### src/rtl/leaf_stream_packetizer_pkg.sv
// Shared definitions for the leaf stream packetizer: packet field positions,
// config-payload layout and the control FSM state encoding.
package leaf_stream_packetizer_pkg;

    // Default BFT packet layout: [48] valid, [47:43] leaf, [42:39] port, [38:32] addr, [31:0] payload
    localparam int PKT_VALID_BIT = 48;
    localparam int PKT_LEAF_LSB  = 43;
    localparam int PKT_PORT_LSB  = 39;
    localparam int PKT_ADDR_LSB  = 32;

    // Payload bit 31 distinguishes config (1) from credit (0) packets
    localparam int CFG_TYPE_BIT  = 31;
    localparam int CFG_LEAF_LSB  = 4;
    localparam int CFG_PORT_LSB  = 0;

    typedef enum logic [1:0] {
        ST_UNCFG  = 2'd0,
        ST_RUN    = 2'd1,
        ST_REPLAY = 2'd2
    } state_e;

endpackage

### src/rtl/leaf_stream_packetizer_credit_counter.sv
// Receiver free-space tracker: adds a fixed update per credit packet, removes one
// per sent word, saturates at twice the initial credit and flags empty.
module leaf_stream_packetizer_credit_counter #(
    parameter int CREDIT_INIT = 128,
    parameter int UPDATE_SIZE = 64,
    parameter int CREDIT_BITS = $clog2(2 * CREDIT_INIT + 1)
) (
    input  logic                   clk,
    input  logic                   reset,
    input  logic                   inc,
    input  logic                   dec,
    output logic [CREDIT_BITS-1:0] credit,
    output logic                   zero
);

    localparam logic [CREDIT_BITS:0]   CREDIT_MAX  = (CREDIT_BITS + 1)'(2 * CREDIT_INIT);
    localparam logic [CREDIT_BITS:0]   CREDIT_UPD  = (CREDIT_BITS + 1)'(UPDATE_SIZE);
    localparam logic [CREDIT_BITS:0]   CREDIT_ONE  = (CREDIT_BITS + 1)'(1);
    localparam logic [CREDIT_BITS-1:0] CREDIT_RST  = CREDIT_BITS'(CREDIT_INIT);
    localparam logic [CREDIT_BITS-1:0] CREDIT_ZERO = CREDIT_BITS'(0);

    logic [CREDIT_BITS-1:0] credit_r;
    logic [CREDIT_BITS:0]   sum_s;
    logic [CREDIT_BITS-1:0] credit_next_s;

    // Net change for this cycle, clamped to the saturation ceiling
    always_comb begin
        sum_s = {1'b0, credit_r};
        if (inc) begin
            sum_s = sum_s + CREDIT_UPD;
        end else begin
            sum_s = sum_s;
        end
        if (dec && (credit_r != CREDIT_ZERO)) begin
            sum_s = sum_s - CREDIT_ONE;
        end else begin
            sum_s = sum_s;
        end
        if (sum_s > CREDIT_MAX) begin
            credit_next_s = CREDIT_MAX[CREDIT_BITS-1:0];
        end else begin
            credit_next_s = sum_s[CREDIT_BITS-1:0];
        end
    end

    // Credit register
    always_ff @(posedge clk or posedge reset) begin
        if (reset) begin
            credit_r <= CREDIT_RST;
        end else begin
            credit_r <= credit_next_s;
        end
    end

    assign credit = credit_r;
    assign zero   = (credit_r == CREDIT_ZERO);

endmodule

### src/rtl/leaf_stream_packetizer.sv
// Wraps user words into BFT packets addressed to a configured leaf/port, gated by
// receiver credit, with a one-cycle replay of the last packet on request.
module leaf_stream_packetizer
    import leaf_stream_packetizer_pkg::*;
#(
    parameter int PACKET_BITS           = 49,
    parameter int PAYLOAD_BITS          = 32,
    parameter int NUM_LEAF_BITS         = 5,
    parameter int NUM_PORT_BITS         = 4,
    parameter int NUM_ADDR_BITS         = 7,
    parameter int CREDIT_INIT           = 128,
    parameter int FREESPACE_UPDATE_SIZE = 64
) (
    input  logic                    clk,
    input  logic                    reset,
    input  logic [PACKET_BITS-1:0]  din_leaf_bft2interface,
    output logic [PACKET_BITS-1:0]  dout_leaf_interface2bft,
    input  logic [PAYLOAD_BITS-1:0] din_leaf_user2interface,
    input  logic                    vld_user2interface,
    output logic                    ack_interface2user,
    input  logic                    resend
);

    localparam int VALID_POS   = PACKET_BITS - 1;
    localparam int PORT_LSB    = PAYLOAD_BITS + NUM_ADDR_BITS;
    localparam int CREDIT_BITS = $clog2(2 * CREDIT_INIT + 1);
    localparam logic [NUM_ADDR_BITS-1:0] ADDR_ONE = NUM_ADDR_BITS'(1);

    state_e                   state_r;
    state_e                   state_next_s;
    logic [NUM_LEAF_BITS-1:0] dest_leaf_r;
    logic [NUM_PORT_BITS-1:0] dest_port_r;
    logic [NUM_ADDR_BITS-1:0] addr_r;
    logic [PACKET_BITS-1:0]   last_pkt_r;
    logic [PACKET_BITS-1:0]   dout_r;
    logic                     sent_r;

    logic                     decode_s;
    logic                     is_cfg_s;
    logic                     is_credit_s;
    logic                     ack_s;
    logic                     replay_go_s;
    logic                     credit_zero_s;
    logic [CREDIT_BITS-1:0]   credit_s;
    logic [PACKET_BITS-1:0]   pkt_s;
    logic                     unused_din_s;

    // Only valid packets addressed to port 0 carry control/credit information
    assign decode_s    = din_leaf_bft2interface[VALID_POS] &&
                         (din_leaf_bft2interface[PORT_LSB +: NUM_PORT_BITS] == {NUM_PORT_BITS{1'b0}});
    assign is_cfg_s    = decode_s &&  din_leaf_bft2interface[CFG_TYPE_BIT];
    assign is_credit_s = decode_s && !din_leaf_bft2interface[CFG_TYPE_BIT];

    assign ack_s       = vld_user2interface && (state_r == ST_RUN) && !credit_zero_s && !resend;
    assign replay_go_s = (state_r == ST_RUN) && resend && sent_r;
    assign pkt_s       = {1'b1, dest_leaf_r, dest_port_r, addr_r, din_leaf_user2interface};

    // Remaining packet bits (source fields, payload middle) are not needed here
    assign unused_din_s = ^{din_leaf_bft2interface, credit_s};

    leaf_stream_packetizer_credit_counter #(
        .CREDIT_INIT (CREDIT_INIT),
        .UPDATE_SIZE (FREESPACE_UPDATE_SIZE),
        .CREDIT_BITS (CREDIT_BITS)
    ) u_credit_counter (
        .clk    (clk),
        .reset  (reset),
        .inc    (is_credit_s),
        .dec    (ack_s),
        .credit (credit_s),
        .zero   (credit_zero_s)
    );

    // FSM state register
    always_ff @(posedge clk or posedge reset) begin
        if (reset) begin
            state_r <= ST_UNCFG;
        end else begin
            state_r <= state_next_s;
        end
    end

    // FSM next-state logic; replay lasts exactly one cycle
    always_comb begin
        state_next_s = state_r;
        case (state_r)
            ST_UNCFG: begin
                if (is_cfg_s) begin
                    state_next_s = ST_RUN;
                end else begin
                    state_next_s = ST_UNCFG;
                end
            end
            ST_RUN: begin
                if (replay_go_s) begin
                    state_next_s = ST_REPLAY;
                end else begin
                    state_next_s = ST_RUN;
                end
            end
            ST_REPLAY: begin
                state_next_s = ST_RUN;
            end
            default: begin
                state_next_s = ST_UNCFG;
            end
        endcase
    end

    // Datapath: dout is zero unless a word is sent or the last packet is replayed
    always_ff @(posedge clk or posedge reset) begin
        if (reset) begin
            dest_leaf_r <= {NUM_LEAF_BITS{1'b0}};
            dest_port_r <= {NUM_PORT_BITS{1'b0}};
            addr_r      <= {NUM_ADDR_BITS{1'b0}};
            last_pkt_r  <= {PACKET_BITS{1'b0}};
            dout_r      <= {PACKET_BITS{1'b0}};
            sent_r      <= 1'b0;
        end else begin
            if (ack_s) begin
                dout_r     <= pkt_s;
                last_pkt_r <= pkt_s;
                addr_r     <= addr_r + ADDR_ONE;
                sent_r     <= 1'b1;
            end else if (replay_go_s) begin
                dout_r     <= last_pkt_r;
            end else begin
                dout_r     <= {PACKET_BITS{1'b0}};
            end
            // A new destination applies from the next word on; addr keeps counting
            if (is_cfg_s) begin
                dest_leaf_r <= din_leaf_bft2interface[CFG_LEAF_LSB +: NUM_LEAF_BITS];
                dest_port_r <= din_leaf_bft2interface[CFG_PORT_LSB +: NUM_PORT_BITS];
            end else begin
                dest_leaf_r <= dest_leaf_r;
                dest_port_r <= dest_port_r;
            end
        end
    end

    assign dout_leaf_interface2bft = dout_r;
    assign ack_interface2user      = ack_s;

endmodule

### config.mk
export PLATFORM = ihp-sg13g2
export DESIGN_NAME = leaf_stream_packetizer
export DESIGN_NICKNAME = d
export VERILOG_FILES = /design/src/rtl/leaf_stream_packetizer_pkg.sv /design/src/rtl/leaf_stream_packetizer_credit_counter.sv /design/src/rtl/leaf_stream_packetizer.sv
export SDC_FILE = /design/constraint.sdc
export NUM_CORES = 1
export LEC_CHECK = 0
export ABC_AREA = 1
export BUFFER_PORTS_ARGS = -buffer_cell sg13g2_buf_2
export CAP_MARGIN = 5
export CORE_UTILIZATION = 25
export DETAILED_ROUTE_END_ITERATION = 7
export GPL_TIMING_DRIVEN = 0
export PLACE_DENSITY = 0.56
export SETUP_SLACK_MARGIN = 0.05
export SYNTH_ARGS = -nofsm -noshare
export SYNTH_HDL_FRONTEND = slang
export SYNTH_SLANG_ARGS = --single-unit
export TNS_END_PERCENT = 30
### constraint.sdc
create_clock -name clk -period 7.41 [get_ports clk]
set_input_delay 0 -clock clk [delete_from_list [all_inputs] [get_ports clk]]
set_output_delay 0 -clock clk [all_outputs]
set_load 0.02 [all_outputs]
# ---- After elaboration in Yosys (flattened, before gate mapping)
# Cells that the tools add are included.
# W data, S select, Z words.
dict set report totals {
  output_inout_bits 50
  ff_bits 126
  wordCells 38
  in_bits 85
}
dict set report op_classes {
  eq_ne 2
  addsub 3
  n_reduce_logical 16
  magnitude_cmp 1
  n_mux 8
}
# operator count
set op_table {}
lappend op_table {{$mux W49} 2}
lappend op_table {{$mux W10} 2}
lappend op_table {{$add A9 B7 Y10 const B} 1}
lappend op_table {{$gt A10 B9 Y1 const B} 1}
lappend op_table {{$sub A10 B1 Y10 const B} 1}
lappend op_table {{$logic_and A1 B1 Y1} 9}
lappend op_table {{$logic_not A9 Y1} 1}
lappend op_table {{$mux W9} 1}
lappend op_table {{$reduce_bool A9 Y1} 1}
lappend op_table {{$add A7 B1 Y7 const B} 1}
lappend op_table {{$pmux W2 S3} 1}
lappend op_table {{$logic_not A4 Y1} 1}
lappend op_table {{$logic_not A1 Y1} 3}
lappend op_table {{$eq A2 B1 Y1 const B} 1}
lappend op_table {{$eq A2 B2 Y1 const B} 1}
lappend op_table {{$logic_not A2 Y1} 1}
lappend op_table {{$mux W2} 1}
lappend op_table {{$mux W1} 1}

# ---- Logic depth before layout (Yosys ltp)
# Gate-level depths: netlist of run 1.
dict set report depth {
  ltp_word 8
  depth_mapped 13
  mapped_depth_nobuf 13
}

# ---- Cells and area by module
# From an unflattened synthesis of run 1, not the netlist that was laid out.
dict set report hier_totals {
  hier_cells 486
  area_unflattened_um2 9104.7
}
# module instances cells_each area_each_um2
set modules_own_cells {}
lappend modules_own_cells {leaf_stream_packetizer 1 401 8014.2}
lappend modules_own_cells {leaf_stream_packetizer_credit_counter 1 85 1090.5}

# ---- Worst setup path before layout of run 1
# OpenSTA, ideal clock, no wires.
dict set report synth_path {
  path_kind {reg-to-reg}
  from {register state_r[0]}
  to {register u_credit_counter.credit_r[7], in the netlist u_credit_counter.credit[7]}
  period_less_slack_ps 1163
  n_path_buf 0
  setup_time_ps 120
  arrival_ps 1043
  setup_slack_ps 6247
  stages_incl_launch_ff 11
  t_required_ps 7290
  path_cell_list {dfrbpq_1 -> nand2_2 -> nor3_2 -> nand2_2 -> nor2_2 -> xnor2_1 -> nand3_1 -> nor2_1 -> nand2_2 -> nand2_1 -> nand2_1}
}
dict set report synth_between {
  elab_chain_cells 8
}
# item line
set synth_lines {}
lappend synth_lines {{from (decl)} leaf_stream_packetizer.sv:29} ;# state_e state_r;
lappend synth_lines {{from (signal assigned)} leaf_stream_packetizer.sv:79} ;# state_r <= state_next_s;
lappend synth_lines {{$eq A2 B1 Y1 (*)} leaf_stream_packetizer.sv:54} ;# assign ack_s = vld_user2interface && (state_r == ST_RUN) && !credit_zero_s && !resend;
lappend synth_lines {{$logic_and A1 B1 Y1 (*) (3 in series)} leaf_stream_packetizer.sv:54}
lappend synth_lines {{$logic_and A1 B1 Y1 (*)} leaf_stream_packetizer_credit_counter.sv:34} ;# if (dec && (credit_r != CREDIT_ZERO)) begin
lappend synth_lines {{$mux W10 (*)} leaf_stream_packetizer_credit_counter.sv:34}
lappend synth_lines {{$gt A10 B9 Y1} leaf_stream_packetizer_credit_counter.sv:39} ;# if (sum_s > CREDIT_MAX) begin
lappend synth_lines {{$mux W9 (*)} leaf_stream_packetizer_credit_counter.sv:39}
lappend synth_lines {{to (signal assigned)} leaf_stream_packetizer_credit_counter.sv:51} ;# credit_r <= credit_next_s;
lappend synth_lines {{to (decl)} leaf_stream_packetizer_credit_counter.sv:22} ;# logic [CREDIT_BITS-1:0] credit_r;
# Mark *: on every way between the ends. The rest lies on a longest branch, timed or not.
# A chain may end at the register's enable or synchronous reset.

# ---- Worst setup path in the final report of run 1
dict set report layout_path {
  from {register state_r[1]}
  to {output port ack_interface2user}
}
dict set report layout_between {
  elab_chain_cells 4
}
# item line
set layout_lines {}
lappend layout_lines {{$eq A2 B1 Y1} leaf_stream_packetizer.sv:54}
lappend layout_lines {{$logic_and A1 B1 Y1 (3 in series)} leaf_stream_packetizer.sv:54}
lappend layout_lines {{to (decl)} leaf_stream_packetizer.sv:20} ;# output logic ack_interface2user,
# Every way passes these cells.

==> results of run 1 <==
==> report_power, final <==
group | switching [mW] | internal [mW] | total, mW
Sequential | 0.0408 | 1.20 | 1.24
Clock | 0.254 | 0.640 | 0.895
Combinational | 0.209 | 0.145 | 0.354
Total | 0.504 | 1.98 | 2.49
==> layer usage <==
layer,part of all wire,up-vias,global-route usage
Metal2,0.54,1561,0.1183
Metal3,0.46,21,0.08284
Metal4,0.0078,0,0.0009728
Metal5,0,-,0
Metal1,-,2038,-
==> kinds of logic (layout without fill, tap and decap cells) <==
group | after synthesis | count (layout)
flip-flops | 125 | 125
AO/OA/AOI/OAI | 108 | 108
XOR/XNOR | 9 | 9
AND/OR/NAND/NOR | 118 | 118
buffers and inverters | 84 | 321
multiplexers | 9 | 9
==> worst max path at each step <==
stage,end,startpoint,cells past startpoint
2_1_floorplan,addr_r[0]$_DFFE_PP0P_,reset,1
3_3_place_gp,dest_leaf_r[1]$_DFFE_PP0P_,reset,2
3_5_place_dp,last_pkt_r[0]$_DFFE_PP0P_,state_r[1]$_DFF_PP0_,11
4_1_cts,ack_interface2user,state_r[1]$_DFF_PP0_,11
5_1_grt,ack_interface2user,state_r[1]$_DFF_PP0_,11
6_report,ack_interface2user,state_r[1]$_DFF_PP0_,11
==> placed cells by master, fill, tap and decap left out, types with 2 or more instances in the layout <==
master / synthesis / layout
nor3_1: 2 / 2
dlygate4sd3_1: 0 / 46
buf_16: 0 / 16
buf_8: 0 / 33
nand2b_1: 2 / 2
buf_2: 6 / 106
buf_1: 11 / 50
o21ai_1: 97 / 97
xnor2_1: 7 / 7
mux2_1: 9 / 9
nand2_2: 3 / 3
nor2_1: 17 / 17
xor2_1: 2 / 2
a21oi_1: 11 / 11
nor2b_1: 3 / 3
inv_1: 66 / 69
dfrbpq_1: 125 / 125
nand2_1: 71 / 71
nand3_1: 14 / 14
==> repair_timing <==
item,in CTS,in global routing
gates resized for setup,0,0
hold buffers,46,0
endpoints found under the hold margin,80,0
==> area by class of cell <==
class / instances / area share
inverters: 67 / 0.02978
clock buffers: 49 / 0.1222
clock inverters: 3 / 0.001327
flip-flops and latches: 125 / 0.4975
repair buffers: 185 / 0.1577
multi-input cells: 244 / 0.1806
plain buffers: 17 / 0.01091
==> critical path, stage by stage, from the launching register on <==
cell	delay (ps)
dfrbpq_1	180
inv_2	40
nand2_2	50
nor3_2	130
nand2_2	210
inv_1	120
buf_1	200
buf_2	140
buf_1	240
buf_2	170
buf_1	200
buf_2	160
==> state kept, by name, indices dropped and copies added (netlist names) <==
name	flops
dout_leaf_interface2bft	49
last_pkt_r	48
u_credit_counter.credit	9
addr_r	7
dest_leaf_r	5
dest_port_r	4
state_r	2
sent_r	1
==> impl_metrics.yaml, run 1 <==
status:
  status: "complete, but fails checks"
  violations: "max-fanout violations"
logic_synthesis:
  synth_compound_area_frac: 0.1107
  yosysTopAreaCell: "dfrbpq_1"
  synth_area_um2: 8847
  synthMuxAreaShare: 0.01846
  synth.most_common_cell: "dfrbpq_1"
  synth_comb_area_leader: "compound AO/OA/AOI/OAI gates"
  syn_nets: 538
  synth_commonest_cells: "dfrbpq_1 (125), o21ai_1 (97), nand2_1 (71)"
  synth_area_per_cell_um2: 19.53
  synth_cell_type_count: 23
  seq_area_frac_synth: 0.6922
  synth-simple-area-share: 0.1073
  ys_seq_elements: 125
  synthFlopType: "dfrbpq_1"
  synth-warning-count: 1
  syn_inst: 453
  yosysTopAreaCellShare: 0.6922
  synthXorXnorAreaFrac: 0.01477
  synth_area_leaders: "dfrbpq_1 (69%), o21ai_1 (9.9%), nand2_1 (5.8%), inv_1 (4.1%), mux2_1 (1.8%)"
clock_tree:
  clockBufferDepth: 3
  clk_latency_ps: 380
  cts_tree: "done"
  postCtsSetupRepairBufs: 0
  path_clk_slew_ps: 20
  htreeDepth: 5
  cts_made_buffers: 49
  cts_root_buf: "buf_8"
  numClockSinks: 125
power_and_ir_drop:
  ir_drop_mv: 1.655
  finalPower_mw: 2.488
  leakagePower_nw: 1502
  powerDensity_nw_per_um2: 202.2
sta:
  maxSlewViolCount: 0
  setup_violations: 0
  tns_ps: 0
  max-slew-margin-rel: 0.8952
  worst_slack_ps: 5212
  fanout_violations: 1
  max_freq_ghz: 0.4549
  worstMarginPinSlew_ps: 262.7
  fin_skew_ps: 20.90
  finalHoldViolations: 0
  min_period_over_period: 0.2966
  hold_ws_ps: 76.07
  fin_crit_ps: 2198
  rsz0062_at_grt: "false"
global_routing:
  track_usage: 0.04969
  gr-total-overflow: 0
  grt_pass1_wl_um: 27630
  grt_pass1_vias: 4007
  antenna_found_initial: 0
  grt_start_max_net_pins: 17
layout:
  antennaDiodeCount: 0
  drive_gt1_frac: 0.2362
  regArea_um2: 6124
  fin_util: 0.3541
  stdcell_area_um2: 12310
  nets: 774
  fill_cells: 2169
  syn_to_final_growth_pct: 39.13
  finalNonFillerCells: 690
  multi_input_area_um2: 2223
floorplanning:
  die_y_um: 223.1
  fp-row-count: 49
  dieArea_um2: 49780
  tap-cell-count: 0
  core_um2: 34760
  pin_count: 135
  die_w_um: 223.1
  start_util: 0.2545
placement:
  dp_hpwl_um: 13200
  place_ws_ps: 5381
  place_congestion: 0.4985
  io_buffer_count: 100
  dp_cells: 592
  postPlaceCellArea_um2: 10040
route:
  metal2Wirelength_um: 9808
  drc: 0
  dr.pass1.iters: 4
  wire_per_inst_um: 26.49
  finalWirelength_um: 18280
  vias_per_cell: 5.246
  drt_iter0_markers: 117
  dr_wl_metal4_um: 143
  ant_nets: 0
  routed-wl-metal3_um: 8328
  vias: 3620
hold_path:
  holdCritStartpoint: "din_leaf_bft2interface[42]"
  hp-class: "in2reg"
  holdPathStages: 6
  holdPathEnd: "u_credit_counter.credit[6]$_DFF_PP0_"
flow_run:
  cap_violations: 0
critical_path:
  start_kind: "register"
  arrival_ps: 2200
  worstPathMaxFanout: 8
  critPathRequiredTime_ps: 7410
  r2r_start: "state_r[1]$_DFF_PP0_"
  reg2reg_to: "last_pkt_r[1]$_DFFE_PP0P_"
  r2r_setup_slack_ps: 5500
  crit_path_end_kind: "primary output"
  ff2ff_path_depth: 11
  criticalPathCategory: "reg2out"
Power figures use the tool's default switching activity.
==> run 2: changes to the inputs <==
clock period = 2.03 ns   (was 7.41 ns; I/O delays follow)
==> run 2 against run 1 <==
Compared with the run above:
- sequential power rose to 3.6 times the previous value
- the flow still finishes with violations (max-fanout violations)
- cell area rose by 0.46%
- clock power rose to 3.6 times the previous value
- non-clock buffer count rose by 4
- global-route usage barely moved
- count of clock-buffer cells in the layout did not move
- largest cell class unchanged
- via count rose by 2.5%
- register-to-register slack got worse by 5100 ps
- worst hold slack improved by 7.5 ps
- combinational power rose to 3.7 times the previous value
- clock skew fell by 8.6 ps
- core utilization rose by 0.16 points
==> impl_metrics.yaml, run 2 (same netlist as run 1, synthesis figures left out) <==
status:
  violations: "max-fanout violations"
  status: "complete, but fails checks"
power_and_ir_drop:
  seqPwrFrac: 0.497
  ir_drop_mv: 11.11
  cellInternalPower_mw: 7.245
  leakagePower_nw: 1498
  finalPower_mw: 9.096
  p_comb_frac: 0.144
  switchingPower_mw: 1.849
  powerDensity_nw_per_um2: 735.6
  swShare: 0.2033
  clkPwrFrac: 0.358
sta:
  min_period_over_period: 0.8642
  max_freq_ghz: 0.5700
  worstMarginPinSlew_ps: 266.2
  fanout_violations: 1
  fin_skew_ps: 12.30
  fin_crit_ps: 1754
  finalHoldViolations: 0
  max-slew-margin-rel: 0.8938
  rsz0062_at_grt: "false"
  setup_violations: 0
  maxSlewViolCount: 0
clock_tree:
  numClockSinks: 125
  cts_made_buffers: 49
  cts_tree: "done"
  path_clk_slew_ps: 20
  htreeDepth: 5
  clk_latency_ps: 370
  cts_root_buf: "buf_8"
  clockBufferDepth: 3
critical_path:
  critPathRequiredTime_ps: 2030
  worstPathMaxFanout: 8
  crit_chain: "inv_2, nand2_2, nor3_2, nand2_2, inv_1, buf_4, buf_2, buf_4, buf_2, buf_2, buf_2"
  path_buf_inv: 8
  ff2ff_path_depth: 12
  max_stage_delay_ps: 190
  reg2reg_to: "u_credit_counter.credit[6]$_DFF_PP0_"
  criticalPathCategory: "reg2out"
  critPathSlowestCell: "dfrbpq_1"
  cp.depth: 11
  path_delay_family: "buffers and inverters"
  start_kind: "register"
  r2r_setup_slack_ps: 390
  arrival_ps: 1750
  crit_path_end_kind: "primary output"
  startpoint: "state_r[1]$_DFF_PP0_"
  r2r_start: "state_r[1]$_DFF_PP0_"
  crit_top_cell: "buf_2"
floorplanning:
  start_util: 0.2545
  fp-row-count: 49
  die_w_um: 223.1
  pin_count: 135
  dieArea_um2: 49780
  tap-cell-count: 0
  core_um2: 34760
  die_y_um: 223.1
placement:
  place_congestion: 0.4977
  postPlaceCellArea_um2: 10050
  dp_hpwl_um: 13100
  io_buffer_count: 100
layout:
  antennaDiodeCount: 0
  nets: 778
  largest_reg_flops: 49
  drive_gt1_frac: 0.2406
  fin_util: 0.3557
  final_common_cell: "dfrbpq_1"
  syn_to_final_growth_pct: 39.77
  stdcell_area_um2: 12370
  final_cell_mix: "dfrbpq_1 (125), buf_2 (107), o21ai_1 (97), nand2_1 (71), inv_1 (68)"
global_routing:
  grt_pass1_vias: 3943
  gr-total-overflow: 0
  track_usage: 0.04954
  grt_pass1_wl_um: 27380
  grt_start_max_net_pins: 17
  antenna_found_initial: 0
route:
  drt_iter0_markers: 123
  vias: 3712
  vias_per_cell: 5.349
  dr.pass1.iters: 4
  finalWirelength_um: 18370
  ant_nets: 0
  drc: 0
  wire_per_inst_um: 26.47
hold_path:
  holdPathStages: 6
  holdPathEnd: "u_credit_counter.credit[6]$_DFF_PP0_"
  hp-class: "in2reg"
  holdCritStartpoint: "din_leaf_bft2interface[42]"
flow_run:
  cap_violations: 0
run 2: cell count changes in the layout (fill, tap and decap cells not counted), sizes merged:
cell / before / now
buf: 205 / 208
dlygate4sd3: 46 / 47
run 2: power by group through the flow:
stage	combinational, mW	sequential (mW)	clock, mW
2_1_floorplan	0.785	4.60	0
3_3_place_gp	1.20	4.56	0
3_5_place_dp	1.25	4.56	0
4_1_cts	1.34	4.53	3.32
5_1_grt	1.49	4.56	3.44
6_report	1.31	4.52	3.26
run 2: layout make-up:
type | count | area [µm²]
repair buffers | 189 | 1996
multi-input cells | 244 | 2223
plain buffers | 17 | 134.3
clock inverters | 3 | 16.33
fillers | 2171 | 22400
clock buffers | 49 | 1504
flip-flops and latches | 125 | 6124
inverters | 67 | 368.3
run 2: layer usage:
metal   routed length [µm]  track usage  vias up
Metal1                   -            -     2047
Metal2                9832       0.1184     1647
Metal3                8495      0.08298       18
Metal4                  41            0        0
Metal5                   0            0        -
run 2: metrics by stage:
stage	hold WS [ps]	instances	setup TNS [ps]	setup slack, ps
finish	83.53	694	0	275.6
global route	112.0	694	0	93.53
CTS	64.14	694	0	102.8
detailed placement	184.8	594	-732.4	-60.44
global placement	180.2	553	0	136.9
floorplan	107.0	453	0	726.5
run 2: timing repair:
action                                 4_1_cts  5_1_grt
endpoints found under the hold margin       78        0
hold buffers                                47        0
setup buffers                                1        0
setup endpoints to repair                   32        1
pin swaps                                    1        0
resized for setup                            3        2
run 2: how the worst max path moves through the flow:
stage / to
3_3_place_gp: dest_port_r[2]$_DFFE_PP0P_
5_1_grt: ack_interface2user
2_1_floorplan: addr_r[0]$_DFFE_PP0P_
6_report: ack_interface2user
3_5_place_dp: last_pkt_r[1]$_DFFE_PP0P_
4_1_cts: ack_interface2user
run 2: worst reg2reg max path, stage delays in order, from the launching register on:
cell,delay (ps)
dfrbpq_1,190
inv_2,40
nand2_2,50
nor3_2,120
nand2_2,120
buf_1,200
nor4_2,200
nand2_1,90
nand2_1,60
nand3_1,70
buf_2,100
buf_1,150
a21oi_1,120
